File: src/rtl/kc_pkg.sv
// Shared fetch/decode types: the queued {pc, inst} pair and the
// canonical NOP presented to decode when nothing is buffered.
package kc_pkg;

    localparam logic [31:0] NOP_INST = 32'h0000_0013;

    typedef struct packed {
        logic [31:0] pc;
        logic [31:0] inst;
    } fetch_entry_t;

endpackage

File: src/rtl/fetch_buffer_if.sv
// Fetch-to-decode handshake bundle: push side from fetch,
// pop side toward decode, plus the occupancy count.
interface fetch_buffer_if #(
    parameter int DEPTH = 4,
    parameter int XLEN  = 32
) ();

    logic                       in_valid;
    logic [XLEN-1:0]            in_inst;
    logic [XLEN-1:0]            in_pc;
    logic                       in_ready;
    logic                       out_valid;
    logic [XLEN-1:0]            out_inst;
    logic [XLEN-1:0]            out_pc;
    logic                       out_ready;
    logic [$clog2(DEPTH):0]     count;

    modport master (
        output in_valid,
        output in_inst,
        output in_pc,
        input  in_ready,
        input  out_valid,
        input  out_inst,
        input  out_pc,
        output out_ready,
        input  count
    );

    modport slave (
        input  in_valid,
        input  in_inst,
        input  in_pc,
        output in_ready,
        output out_valid,
        output out_inst,
        output out_pc,
        input  out_ready,
        output count
    );

endinterface

File: src/rtl/fetch_buffer.sv
// In-order instruction queue between fetch and decode with
// first-word fall-through head and single-cycle kill.
import kc_pkg::*;

module fetch_buffer #(
    parameter int DEPTH = 4,
    parameter int XLEN  = 32
) (
    input  logic           clk,
    input  logic           reset,
    input  logic           kill,
    fetch_buffer_if.slave  fb
);

    localparam int AW = $clog2(DEPTH);
    localparam int PW = AW + 1;

    fetch_entry_t    mem_q [DEPTH];
    logic [PW-1:0]   rd_ptr_q;
    logic [PW-1:0]   rd_ptr_d;
    logic [PW-1:0]   wr_ptr_q;
    logic [PW-1:0]   wr_ptr_d;
    logic            empty;
    logic            full;
    logic            push;
    logic            pop;
    fetch_entry_t    head;

    // Wrap bit distinguishes full from empty when indices match
    always_comb begin
        empty = (rd_ptr_q == wr_ptr_q);
        full  = (rd_ptr_q[AW-1:0] == wr_ptr_q[AW-1:0]) &&
                (rd_ptr_q[AW] != wr_ptr_q[AW]);
        push  = fb.in_valid && !full;
        pop   = !empty && fb.out_ready;
    end

    always_comb begin
        rd_ptr_d = rd_ptr_q;
        wr_ptr_d = wr_ptr_q;
        if (kill) begin
            rd_ptr_d = '0;
            wr_ptr_d = '0;
        end else begin
            if (pop) begin
                rd_ptr_d = rd_ptr_q + PW'(1);
            end
            if (push) begin
                wr_ptr_d = wr_ptr_q + PW'(1);
            end
        end
    end

    always_ff @(posedge clk or posedge reset) begin
        if (reset) begin
            rd_ptr_q <= '0;
            wr_ptr_q <= '0;
        end else begin
            rd_ptr_q <= rd_ptr_d;
            wr_ptr_q <= wr_ptr_d;
        end
    end

    always_ff @(posedge clk) begin
        if (push && !kill) begin
            mem_q[wr_ptr_q[AW-1:0]] <= '{pc: fb.in_pc, inst: fb.in_inst};
        end
    end

    always_comb begin
        head         = mem_q[rd_ptr_q[AW-1:0]];
        fb.in_ready  = !full;
        fb.out_valid = !empty;
        fb.count     = wr_ptr_q - rd_ptr_q;
        fb.out_inst  = empty ? XLEN'(NOP_INST) : XLEN'(head.inst);
        fb.out_pc    = empty ? '0 : XLEN'(head.pc);
    end

    a_no_push_full: assert property (
        @(posedge clk) disable iff (reset) !(push && full));
    a_no_pop_empty: assert property (
        @(posedge clk) disable iff (reset) !(pop && empty));

endmodule

File: src/flat_wrapper.sv
// flat-port wrapper written by rule: the top's interface ports become plain ports
module fetch_buffer_flat 
#(
    parameter int DEPTH = 4,
    parameter int XLEN  = 32
)
  (clk, reset, kill, fb_in_valid, fb_in_inst, fb_in_pc, fb_in_ready, fb_out_valid, fb_out_inst, fb_out_pc, fb_out_ready, fb_count);
  fetch_buffer_if #(.DEPTH(DEPTH), .XLEN(XLEN)) fb_i ();
  input  logic clk;
  input  logic reset;
  input  logic kill;
  input wire logic [$bits(fb_i.in_valid)-1:0] fb_in_valid;
  input wire logic [$bits(fb_i.in_inst)-1:0] fb_in_inst;
  input wire logic [$bits(fb_i.in_pc)-1:0] fb_in_pc;
  output wire logic [$bits(fb_i.in_ready)-1:0] fb_in_ready;
  output wire logic [$bits(fb_i.out_valid)-1:0] fb_out_valid;
  output wire logic [$bits(fb_i.out_inst)-1:0] fb_out_inst;
  output wire logic [$bits(fb_i.out_pc)-1:0] fb_out_pc;
  input wire logic [$bits(fb_i.out_ready)-1:0] fb_out_ready;
  output wire logic [$bits(fb_i.count)-1:0] fb_count;
  assign fb_i.in_valid = fb_in_valid;
  assign fb_i.in_inst = fb_in_inst;
  assign fb_i.in_pc = fb_in_pc;
  assign fb_in_ready = fb_i.in_ready;
  assign fb_out_valid = fb_i.out_valid;
  assign fb_out_inst = fb_i.out_inst;
  assign fb_out_pc = fb_i.out_pc;
  assign fb_i.out_ready = fb_out_ready;
  assign fb_count = fb_i.count;
  fetch_buffer #(.DEPTH(DEPTH), .XLEN(XLEN)) u_core (.clk(clk), .reset(reset), .kill(kill), .fb(fb_i));
endmodule
File: config.mk
export PLATFORM = ihp-sg13g2
export DESIGN_NAME = fetch_buffer_flat
export DESIGN_NICKNAME = d
export VERILOG_FILES = /design/src/rtl/kc_pkg.sv /design/src/rtl/fetch_buffer_if.sv /design/src/rtl/fetch_buffer.sv /design/src/flat_wrapper.sv
export SDC_FILE = /design/constraint.sdc
export NUM_CORES = 1
export LEC_CHECK = 0
export BUFFER_PORTS_ARGS = -buffer_cell sg13g2_buf_2
export CORE_ASPECT_RATIO = 0.6
export CORE_MARGIN = 30
export CORE_UTILIZATION = 45
export CTS_BUF_LIST = sg13g2_buf_8
export DETAILED_ROUTE_END_ITERATION = 6
export PLACE_DENSITY = 0.68
export SLEW_MARGIN = 20
export SYNTH_ARGS = -nofsm -noshare
export SYNTH_HDL_FRONTEND = slang
export SYNTH_SLANG_ARGS = --single-unit
File: constraint.sdc
create_clock -name clk -period 1.5 [get_ports clk]
set_clock_uncertainty 0.05 [all_clocks]
set_input_delay 0.075 -clock clk [delete_from_list [all_inputs] [get_ports clk]]
set_output_delay 0.075 -clock clk [all_outputs]
set_load 0.03 [all_outputs]
==> impl_results.md, run 1 <==
- Synth-to-layout area growth: 38.2%
- # nets final: 1442
- DR iter-0 viols: 220
- Max cap viols: 0
- Total internal power: 18.1 mW
- Crit-path max FO: 8
- Status: finished, violations left
- Reg2reg end: u_core.mem_q[2][19]$_DFFE_PP_
- Most common cell in the synthesized netlist: dfrbpq_1
- Clk pwr share: 18.7%
- Core Area: slightly below 0.05 mm^2
- Mapped Area: 0.0222 mm^2
- IO Port Bufs: 137
- Sequential fraction of the synthesis area: 57.9%
- Violated checks: negative setup slack
- Non-Filler Instances: 1379
- PD cells: ~740 mW/mm^2
- Fin crit share: 109%
- Ports: 138
- Crit. End Element: flop
- Die area: 0.0804 mm^2
- Deepest clock path buffer count: 3
- DRT Pass-1 Iters: 4
- R2R setup slack: -0.13 ns
- CTS tree: done
- Overflow left after global routing: 0
- TritonCTS Sinks: 262
- Row count: 45
- Die Y: 232 um
- Top FF cell, synth: dfrbpq_1
- Drt wl/cell: a little under 30 um
- Fin crit period: 1.63 ns
- Initial Utilization: between 40% and 50%
- Dpl cells: 1197
- Crit path DAT: 1.75 ns
- Mapped Avg Cell Area: 29.2 um^2
- Critical path class: flop to flop
- Synth area leaders: dfrbpq_1, mux2_1, mux4_1, buf_8, and2_1
- Peak VDD IR: between 0.008 and 0.009 V
- Tap Cells: 0
- Max-fanout violation count: 0
- RSZ-0062 raised after global routing: true
- Mapped Cells: 760
- Synth top area share: 57.9%
- Synth cell count leaders: dfrbpq_1, mux2_1, mux4_1
- HPWL after detailed placement: 30700 um
- First-pass GRT wire length: 61600 um
- Final hold slack: 0.0481 ns
- ANT nets after route: 0
- Worst Path Required: between 1.5 and 2 ns
- Clk Latency, worst-skew pair: 0.29 ns
- CP startpoint kind: flop
- Inserted Clock Buffers: 42
- LEAKAGE: 1430 nW
- Synth Register Bits: 262
- Number of global-route vias before repair: about 8500
- Largest net degree at the start of global routing: 9
- Via count: between 7000 and 8000
- Share of cells above drive strength 1: 23.6%
- Worst Setup SP: u_core.rd_ptr_q[0]$_DFFE_PP0P_
- Setup-failing EPs final: 193
- Initial antenna violation count: 0
- Diode count: 0
- Crit path to: u_core.mem_q[2][19]$_DFFE_PP_
- Seq pwr share: 58.4%
- Via/cell ratio: 5.32
- H-tree levels: 3
- Yosys top cell by area: dfrbpq_1
- Synth warn: 1
- Root buf cell: buf_8
- Switching share of total power: between 15 and 20%
- Maximum clock frequency: just over 600 MHz
- Worst Tran Pin Value: 0.192 ns
- Combinational power share: a little under a quarter
- Slew Viols, Final: 0
- Net switching power: 4.46 mW
- Slew headroom: 92.4%
- Hold Violations, Final: 0
- Final WS setup: -0.135 ns
- R2R depth: 14
- Die width: 347 um
- Total track usage: about 6.5%
- Remaining DRCs: 0
- Synth cell types: 30
- Hold Path Class: input port to flop
- GPL Wtd Cong: 0.514
- Clock slew at reported path FFs: 0.04 ns
- Worst reg2reg startpoint: u_core.rd_ptr_q[0]$_DFFE_PP0P_
- Final WL: 41200 um
-- metrics by stage --
stage	setup WS (ns)	TNS (ns)	area, um^2	total power [mW]	util, %
floorplan	0.136	0	24000	16.1	-
global placement	0.0394	0	25100	17.3	51.6
detailed placement	-0.00990	-0.0128	25100	17.4	51.6
CTS	-0.0300	-0.445	28200	22.2	57.9
global route	-0.217	-34.34	30600	23.4	63.0
finish	-0.135	-8.78	30600	22.5	63.0
-- sequential cells by signal, summed over array words and instances, names as in the netlist --
register and count:
u_core.mem_q 256, u_core.rd_ptr_q 3, u_core.wr_ptr_q 3
-- how the worst min path moves through the flow --
stage,start,endpoint,slack (ns),depth (start not counted)
2_1_floorplan,fb_out_ready,u_core.rd_ptr_q[0]$_DFFE_PP0P_,0.14,2
3_3_place_gp,kill,u_core.rd_ptr_q[1]$_DFFE_PP0P_,0.22,2
3_5_place_dp,kill,u_core.rd_ptr_q[0]$_DFFE_PP0P_,0.22,2
4_1_cts,kill,u_core.wr_ptr_q[2]$_DFFE_PP0P_,-0.10,2
5_1_grt,fb_out_ready,u_core.rd_ptr_q[1]$_DFFE_PP0P_,0.03,4
6_report,fb_out_ready,u_core.rd_ptr_q[2]$_DFFE_PP0P_,0.05,4
-- cells in the final DEF, fill, tap and decap left out, types with 4 or more instances in the layout --
cell type and n:
nor3_2 4, inv_1 5, nand2_1 6, buf_1 46, nand3_1 4, buf_4 63
dlygate4sd3_1 66, a21oi_1 4, mux2_1 256, buf_2 98, o21ai_1 4, buf_8 97
xnor2_1 5, tiehi 256, mux4_1 64, buf_16 47, dfrbpq_1 260, and2_2 5
and2_1 56
-- critical path, cell delays in order, from the launching register on --
cell      delay (ns)
dfrbpq_2        0.20
xnor2_1         0.12
buf_1           0.10
inv_2           0.04
buf_1           0.07
buf_2           0.07
nor3_2          0.04
buf_8           0.09
nor4_2          0.15
buf_2           0.13
buf_8           0.08
buf_16          0.08
buf_16          0.07
buf_16          0.06
mux2_1          0.15
-- logic make-up (layout without fill, tap and decap cells) --
family,after synthesis,count (layout),synth area share (%)
DFF,262,262,57.9
buffers and inverters,63,427,5.06
AOI/OAI and AO/OA,12,12,0.499
muxes,320,320,31.9
xor gates and xnor gates,7,7,0.458
other,1,256,0.0327
and+or+nand+nor,95,95,4.12
-- per-layer routing --
metal	share of wire [%]	track usage, %	up-vias	wire length (um)
Metal3	48	12.0	37	19700
Metal2	52	14.3	3262	21300
Metal4	0.41	0	2	169
Metal1	-	-	4035	-
Metal5	0.0049	0	-	2
-- power by group through the flow --
| stage | Clock, mW | Sequential (mW) | Combinational, mW |
|---|---|---|---|
| floorplan | 0 | 12.9 | 3.15 |
| global placement | 0 | 13.2 | 4.06 |
| detailed placement | 0 | 13.3 | 4.11 |
| CTS | 4.27 | 13.2 | 4.75 |
| global route | 4.52 | 13.3 | 5.55 |
| finish | 4.21 | 13.2 | 5.18 |
-- timing repair --
action / 4_1_cts / 5_1_grt
gates resized for setup: 118 / 208
setup endpoints to repair: 76 / 300
hold buffers: 66 / 2
pin swaps: 4 / 5
setup buffers: 20 / 50
endpoints found under the hold margin: 261 / 4
-- final cells by class --
| cell class | instances | area (um^2) |
|---|---|---|
| Sequential cell | 262 | 12800 |
| Fill cell | 2223 | 18000 |
| Clock inverter | 1 | 7.26 |
| Tie cell | 256 | 1860 |
| Clock buffer | 49 | 1160 |
| Timing Repair Buffer | 369 | 6490 |
| Inverter | 8 | 52.6 |
| Multi-Input combinational cell | 434 | 8240 |
Power figures use the tool's default switching activity.
==> run 2: changes to the inputs <==
Settings changed: PLACE_DENSITY 0.68 to 0.66.
==> run 2 against run 1 <==
  * The run still ends with negative setup slack unresolved
  * Global-route usage barely moved
  * Final area fell by 7.2%
  * Setup slack improved by 0.11 ns
  * Clock power barely moved
  * Critical path depth increased by 1
  * Combinational power is 10% lower
  * Non-clock buffer count fell by 47
  * Clock-buffer cell count is the same
  * Total power is 2.4% lower
  * Critical endpoint is now u_core.wr_ptr_q[1]$_DFFE_PP0P_
  * Largest cell class unchanged
  * Largest power group unchanged
  * Highest routed layer is now Metal4
==> impl_results.md, run 2 (synthesis results as in run 1) <==
- Highest Signal Layer: Metal4
- IO Port Bufs: 137
- Fin crit share: 102%
- Crit. End Element: flop
- Max cap viols: 0
- RSZ-0062 raised after global routing: true
- ANT nets after route: 0
- Clock slew at reported path FFs: around 0.030 ns
- Crit path DAT: 1.63 ns
- Top Family by Delay on Critical Path: buffers and inverters
- Maximum clock frequency: 657 MHz
- Final core utilization: 58.4%
- Worst reg2reg startpoint: u_core.rd_ptr_q[2]$_DFFE_PP0P_
- First-pass GRT wire length: about 61000 um
- Placed inst area: 0.0252 mm^2
- Synth-to-layout area growth: 28.2%
- Status: finished, violations left
- Commonest non-fill, non-tap cells in the layout: dfrbpq_1, mux2_1, tiehi, buf_2, buf_8
- Worst Path Required: 1.61 ns
- Total track usage: 6.54%
- Largest register FFs: 256
- Metal2 WL: around 21000 um
- Largest net degree at the start of global routing: 9
- Metal3 WL post-DR: approximately 19000 um
- Ports: 138
- Clk Latency, worst-skew pair: between 0.2 and 0.3 ns
- HPWL after detailed placement: approximately 30000 um
- CP bufs+invs: 12
- Via/cell ratio: 5.35
- Die Y: 232 um
- LEAKAGE: 1490 nW
- Hold Violations, Final: 0
- Worst Tran Pin Value: 0.204 ns
- TritonCTS Sinks: 262
- Fin crit period: 1.52 ns
- Crit-path max FO: 5
- Slowest Stage Delay on Critical Path: ~0.2 ns
- Total negative slack: -0.0232 ns
- Metal4 WL post-DR: 325 um
- Inserted Clock Buffers: 42
- Share of cells above drive strength 1: 21.6%
- CTS tree: done
- Max-fanout violation count: 0
- Initial antenna violation count: 0
- Initial Utilization: between 40 and 50%
- Drt wl/cell: 30.4 um
- Die width: 347 um
- Remaining DRCs: 0
- Commonest non-fill, non-tap cell in the layout: dfrbpq_1
- R2R depth: 15
- Tap Cells: 0
- GPL Wtd Cong: 0.508
- Deepest clock path buffer count: 3
- R2R setup slack: -0.02 ns
- Cell Chain, Critical Path: buf_8 > xor2_1 > buf_2 > buf_2 > buf_2 > buf_1 > buf_1 > buf_1 > buf_1 > buf_1 > buf_1 > buf_1 > buf_1 > nand3_1 > nand3_1
- Crit-path most repeated cell: buf_1
- Slew Viols, Final: 0
- # nets final: 1395
- Number of global-route vias before repair: a little over 8000
- Slowest-stage cell, CP: dfrbpq_2
- Setup-failing EPs final: 1
- Critical path class: flop to flop
- DRT Pass-1 Iters: 4
- CP startpoint kind: flop
- Overflow left after global routing: 0
- Final Total Pwr: 22.0 mW
- Reg2reg end: u_core.wr_ptr_q[1]$_DFFE_PP0P_
- Final WL: 40500 um
- DR iter-0 viols: 233
- Peak VDD IR: ~0.01 V
- Row count: 45
- Fin area: 0.0284 mm^2
- Via count: 7132
- Hold Path Class: input port to async pin
- Violated checks: negative setup slack
- Pre-CTS setup slack: 0.0362 ns
- H-tree levels: 3
- Core Area: 0.0487 mm^2
- PD cells: 774 mW/mm^2
- Final WS setup: -0.0232 ns
- Die area: 0.0804 mm^2
- Diode count: 0
- Slew headroom: 91.8%
- Root buf cell: buf_8
## run 2: cell types whose count changed in the layout (fill, tap and decap cells not counted), moves of 2 or more
cell and change:
a21oi_1 +3, a21oi_2 -3, and2_1 +4, and2_2 -4
buf_1 -15, buf_16 -46, buf_2 +12, buf_4 +17
buf_8 -15, dfrbpq_1 -2, dfrbpq_2 +2
## run 2: power by group
| part | internal (mW) | switching (mW) |
|---|---|---|
| logic | 2.84 | 1.80 |
| registers | 12.4 | 0.766 |
| clock network | 2.41 | 1.78 |
## run 2: layout make-up
type | count | area (um^2)
Clock buffer | 49 | 1160
Clock inverter | 1 | 7.26
Fill cell | 2397 | 20200
Inverter | 8 | 47.2
Multi-Input combinational cell | 434 | 8210
Sequential cell | 262 | 12800
Tie cell | 256 | 1860
Timing Repair Buffer | 322 | 4300
## run 2: worst max-delay path by stage
stage                                endpoint  cells after the start                      startpoint  slack, ns
6_report       u_core.wr_ptr_q[1]$_DFFE_PP0P_                     15  u_core.rd_ptr_q[2]$_DFFE_PP0P_      -0.02
5_1_grt        u_core.wr_ptr_q[1]$_DFFE_PP0P_                     15  u_core.rd_ptr_q[2]$_DFFE_PP0P_      -0.09
4_1_cts                         fb_out_pc[29]                      9  u_core.rd_ptr_q[0]$_DFFE_PP0P_     0.0006
3_5_place_dp     u_core.mem_q[2][8]$_DFFE_PP_                      6  u_core.wr_ptr_q[1]$_DFFE_PP0P_       0.04
3_3_place_gp     u_core.mem_q[2][8]$_DFFE_PP_                      6  u_core.wr_ptr_q[1]$_DFFE_PP0P_       0.05
2_1_floorplan    u_core.mem_q[0][0]$_DFFE_PP_                      8  u_core.wr_ptr_q[0]$_DFFE_PP0P_       0.14
## run 2: metrics by stage
step	hold slack [ns]	cells
CTS	0.0958	1323
detailed placement	0.202	1192
global placement	0.207	1192
global route	0.0946	1332
finish	0.117	1332
floorplan	0.142	1015
## run 2: what timing repair did
| item | 4_1_cts | 5_1_grt |
|---|---|---|
| setup buffers | 15 | 11 |
| gates resized for setup | 44 | 111 |
| hold endpoints to repair | 261 | 0 |
| pin swaps | 4 | 6 |
| endpoints found under the setup margin | 65 | 180 |
| hold buffers | 67 | 0 |
## run 2: routing by layer
| layer | global-route usage (%) | up-vias |
|---|---|---|
| Metal5 | 0 | - |
| Metal4 | 0.0787 | 0 |
| Metal3 | 11.7 | 36 |
| Metal2 | 14.6 | 3159 |
| Metal1 | - | 3937 |
==> run 3: changes to the inputs <==
Settings changed: CORE_UTILIZATION 45 to 50, CTS_BUF_LIST sg13g2_buf_8 to sg13g2_buf_4, PLACE_DENSITY 0.66 to 0.72.
==> run 3 against run 2 <==
  * Global-route usage rose by 0.47 points
  * Setup slack got worse by 0.059 ns
  * Largest power group unchanged
  * Via count rose by 3.9%
  * Critical endpoint is now fb_out_pc[2]
  * Worst hold slack improved by 0.078 ns
  * The run still ends with negative setup slack unresolved
  * Critical path type is now flop to primary output
  * Clock power fell by 24%
  * Clock-buffer cell count rose by 8
==> impl_results.md, run 3 (synthesis results as in run 1) <==
- Status: finished, violations left
- Violated checks: negative setup slack
- Die Y: 223 um
- Slew headroom: 90.1%
- ANT nets after route: 0
- Final hold slack: 0.195 ns
- LEAKAGE: approximately 1200 nW
- Crit. End Element: primary output
- Row count: 43
- Peak VDD IR: 0.00742 V
- CP startpoint kind: flop
- Fin crit period: between 1.5 and 2 ns
- First-pass GRT wire length: 60400 um
- Synth-to-layout area growth: 32.9%
- Remaining DRCs: 0
- Clk Latency, worst-skew pair: 0.40 ns
- RSZ-0062 raised after global routing: true
- TritonCTS Sinks: between 200 and 300
- # nets final: 1444
- Setup-failing EPs final: between 70 and 80
- Final WL: 40400 um
- PD cells: 723 mW/mm^2
- Fin crit share: 105%
- Largest register FFs: between 200 and 300
- Critical path class: flop to primary output
- Inserted Clock Buffers: 52
- HPWL after detailed placement: 29400 um
- Total track usage: 7.00%
- Deepest clock path buffer count: 3
- Worst Tran Pin Value: 0.249 ns
- Root buf cell: buf_4
- Core Area: ~0.044 mm^2
- Hold Violations, Final: 0
- Hold Path Class: input port to flop
- Clock slew at reported path FFs: 0.05 ns
- Share of cells above drive strength 1: between 20% and 30%
- Tap Cells: 0
- Number of global-route vias before repair: ~8400
- H-tree levels: 3
- DRT Pass-1 Iters: 4
- Pre-CTS setup slack: between 0.05 and 0.06 ns
- Final WS setup: -0.0819 ns
- Max cap viols: 0
- Max-fanout violation count: 0
- Overflow left after global routing: 0
- Via count: 7411
- Crit path DAT: about 1.5 ns
- Initial Utilization: 50.3%
- Diode count: 0
- Ports: 138
- Crit-path max FO: 8
- Die width: approximately 330 um
- Largest net degree at the start of global routing: 9
- IO Port Bufs: 137
- CTS tree: done
- Via/cell ratio: 5.28
- Slew Viols, Final: 0
- Drt wl/cell: 28.8 um
- Initial antenna violation count: 0
- GPL Wtd Cong: 0.513
- Commonest non-fill, non-tap cells in the layout: mux2_1, dfrbpq_1, tiehi, buf_4, buf_2
- Maximum clock frequency: 632 MHz
- DR iter-0 viols: 218
- Worst Path Required: between 1 and 1.5 ns
- Die area: 0.0740 mm^2
## run 3: cell count changes in the layout (fill, tap and decap cells not counted), moves of 3 or more
cell	before	now
buf_1	31	52
and2_1	60	56
inv_1	6	27
buf_8	82	41
inv_4	0	3
buf_16	1	24
buf_4	80	122
and2_2	1	5
## run 3: metal layers
metal   GRT usage [%]  routed length [um]
Metal5              0                   0
Metal4              0                 241
Metal3           12.1               18800
Metal2           16.4               21400
## run 3: cell type report
| cell class | count | area, um^2 |
|---|---|---|
| Inverter | 8 | 52.6 |
| Tie cell | 256 | 1860 |
| Clock inverter | 26 | 156 |
| Sequential cell | 262 | 12800 |
| Fill cell | 1945 | 14600 |
| Timing Repair Buffer | 361 | 5500 |
| Multi-Input combinational cell | 434 | 8220 |
| Clock buffer | 57 | 827 |
## run 3: critical path, cell delays in order (launching register included)
cell and delay [ns]:
dfrbpq_2 0.20, buf_8 0.08, xor2_1 0.11, buf_1 0.10, nor3_2 0.14, inv_4 0.08, buf_16 0.10, buf_8 0.08
and2_2 0.09, buf_8 0.08
## run 3: path summary, 6_finish.rpt
| kind | from | endpoint | slack, ns | cells after the start |
|---|---|---|---|---|
| setup / recovery | u_core.rd_ptr_q[2]$_DFFE_PP0P_ | fb_out_pc[2] | -0.08 | 9 |
| max in group asynchronous | reset | u_core.rd_ptr_q[2]$_DFFE_PP0P_ | 0.97 | 3 |
| hold / removal | fb_in_pc[20] | u_core.mem_q[2][52]$_DFFE_PP_ | 0.19 | 3 |
| hold reg to reg | u_core.mem_q[2][27]$_DFFE_PP_ | u_core.mem_q[2][27]$_DFFE_PP_ | 0.27 | 1 |
| setup reg to reg | u_core.rd_ptr_q[2]$_DFFE_PP0P_ | u_core.wr_ptr_q[1]$_DFFE_PP0P_ | -0.04 | 17 |
| min in group asynchronous | reset | u_core.rd_ptr_q[1]$_DFFE_PP0P_ | 0.40 | 3 |
## run 3: where the power goes
| group | total, mW | internal, mW | switching, mW |
|---|---|---|---|
| combinational | 5.01 | 3.14 | 1.87 |
| clock | 3.18 | 1.46 | 1.72 |
| sequential | 13.1 | 12.4 | 0.749 |
## run 3: timing repair
item,4_1_cts,5_1_grt
pin swaps,5,11
hold endpoints to repair,268,0
gates resized for setup,125,98
setup buffers,25,43
setup endpoints to repair,68,277
hold buffers,69,0
## run 3: per-stage QoR
step / TNS, ns / cells / area [um^2] / total power, mW / util [%]
after detailed placement: 0 / 1188 / 25200 / 17.4 / 57.1
after global placement: 0 / 1188 / 25200 / 17.3 / 57.1
final: -3.99 / 1404 / 29500 / 21.3 / 66.8
after global routing: -18.90 / 1404 / 29500 / 22.2 / 66.8
after CTS: -5.92 / 1364 / 28300 / 21.2 / 64.1
after floorplan: 0 / 1015 / 24000 / 16.1 / -
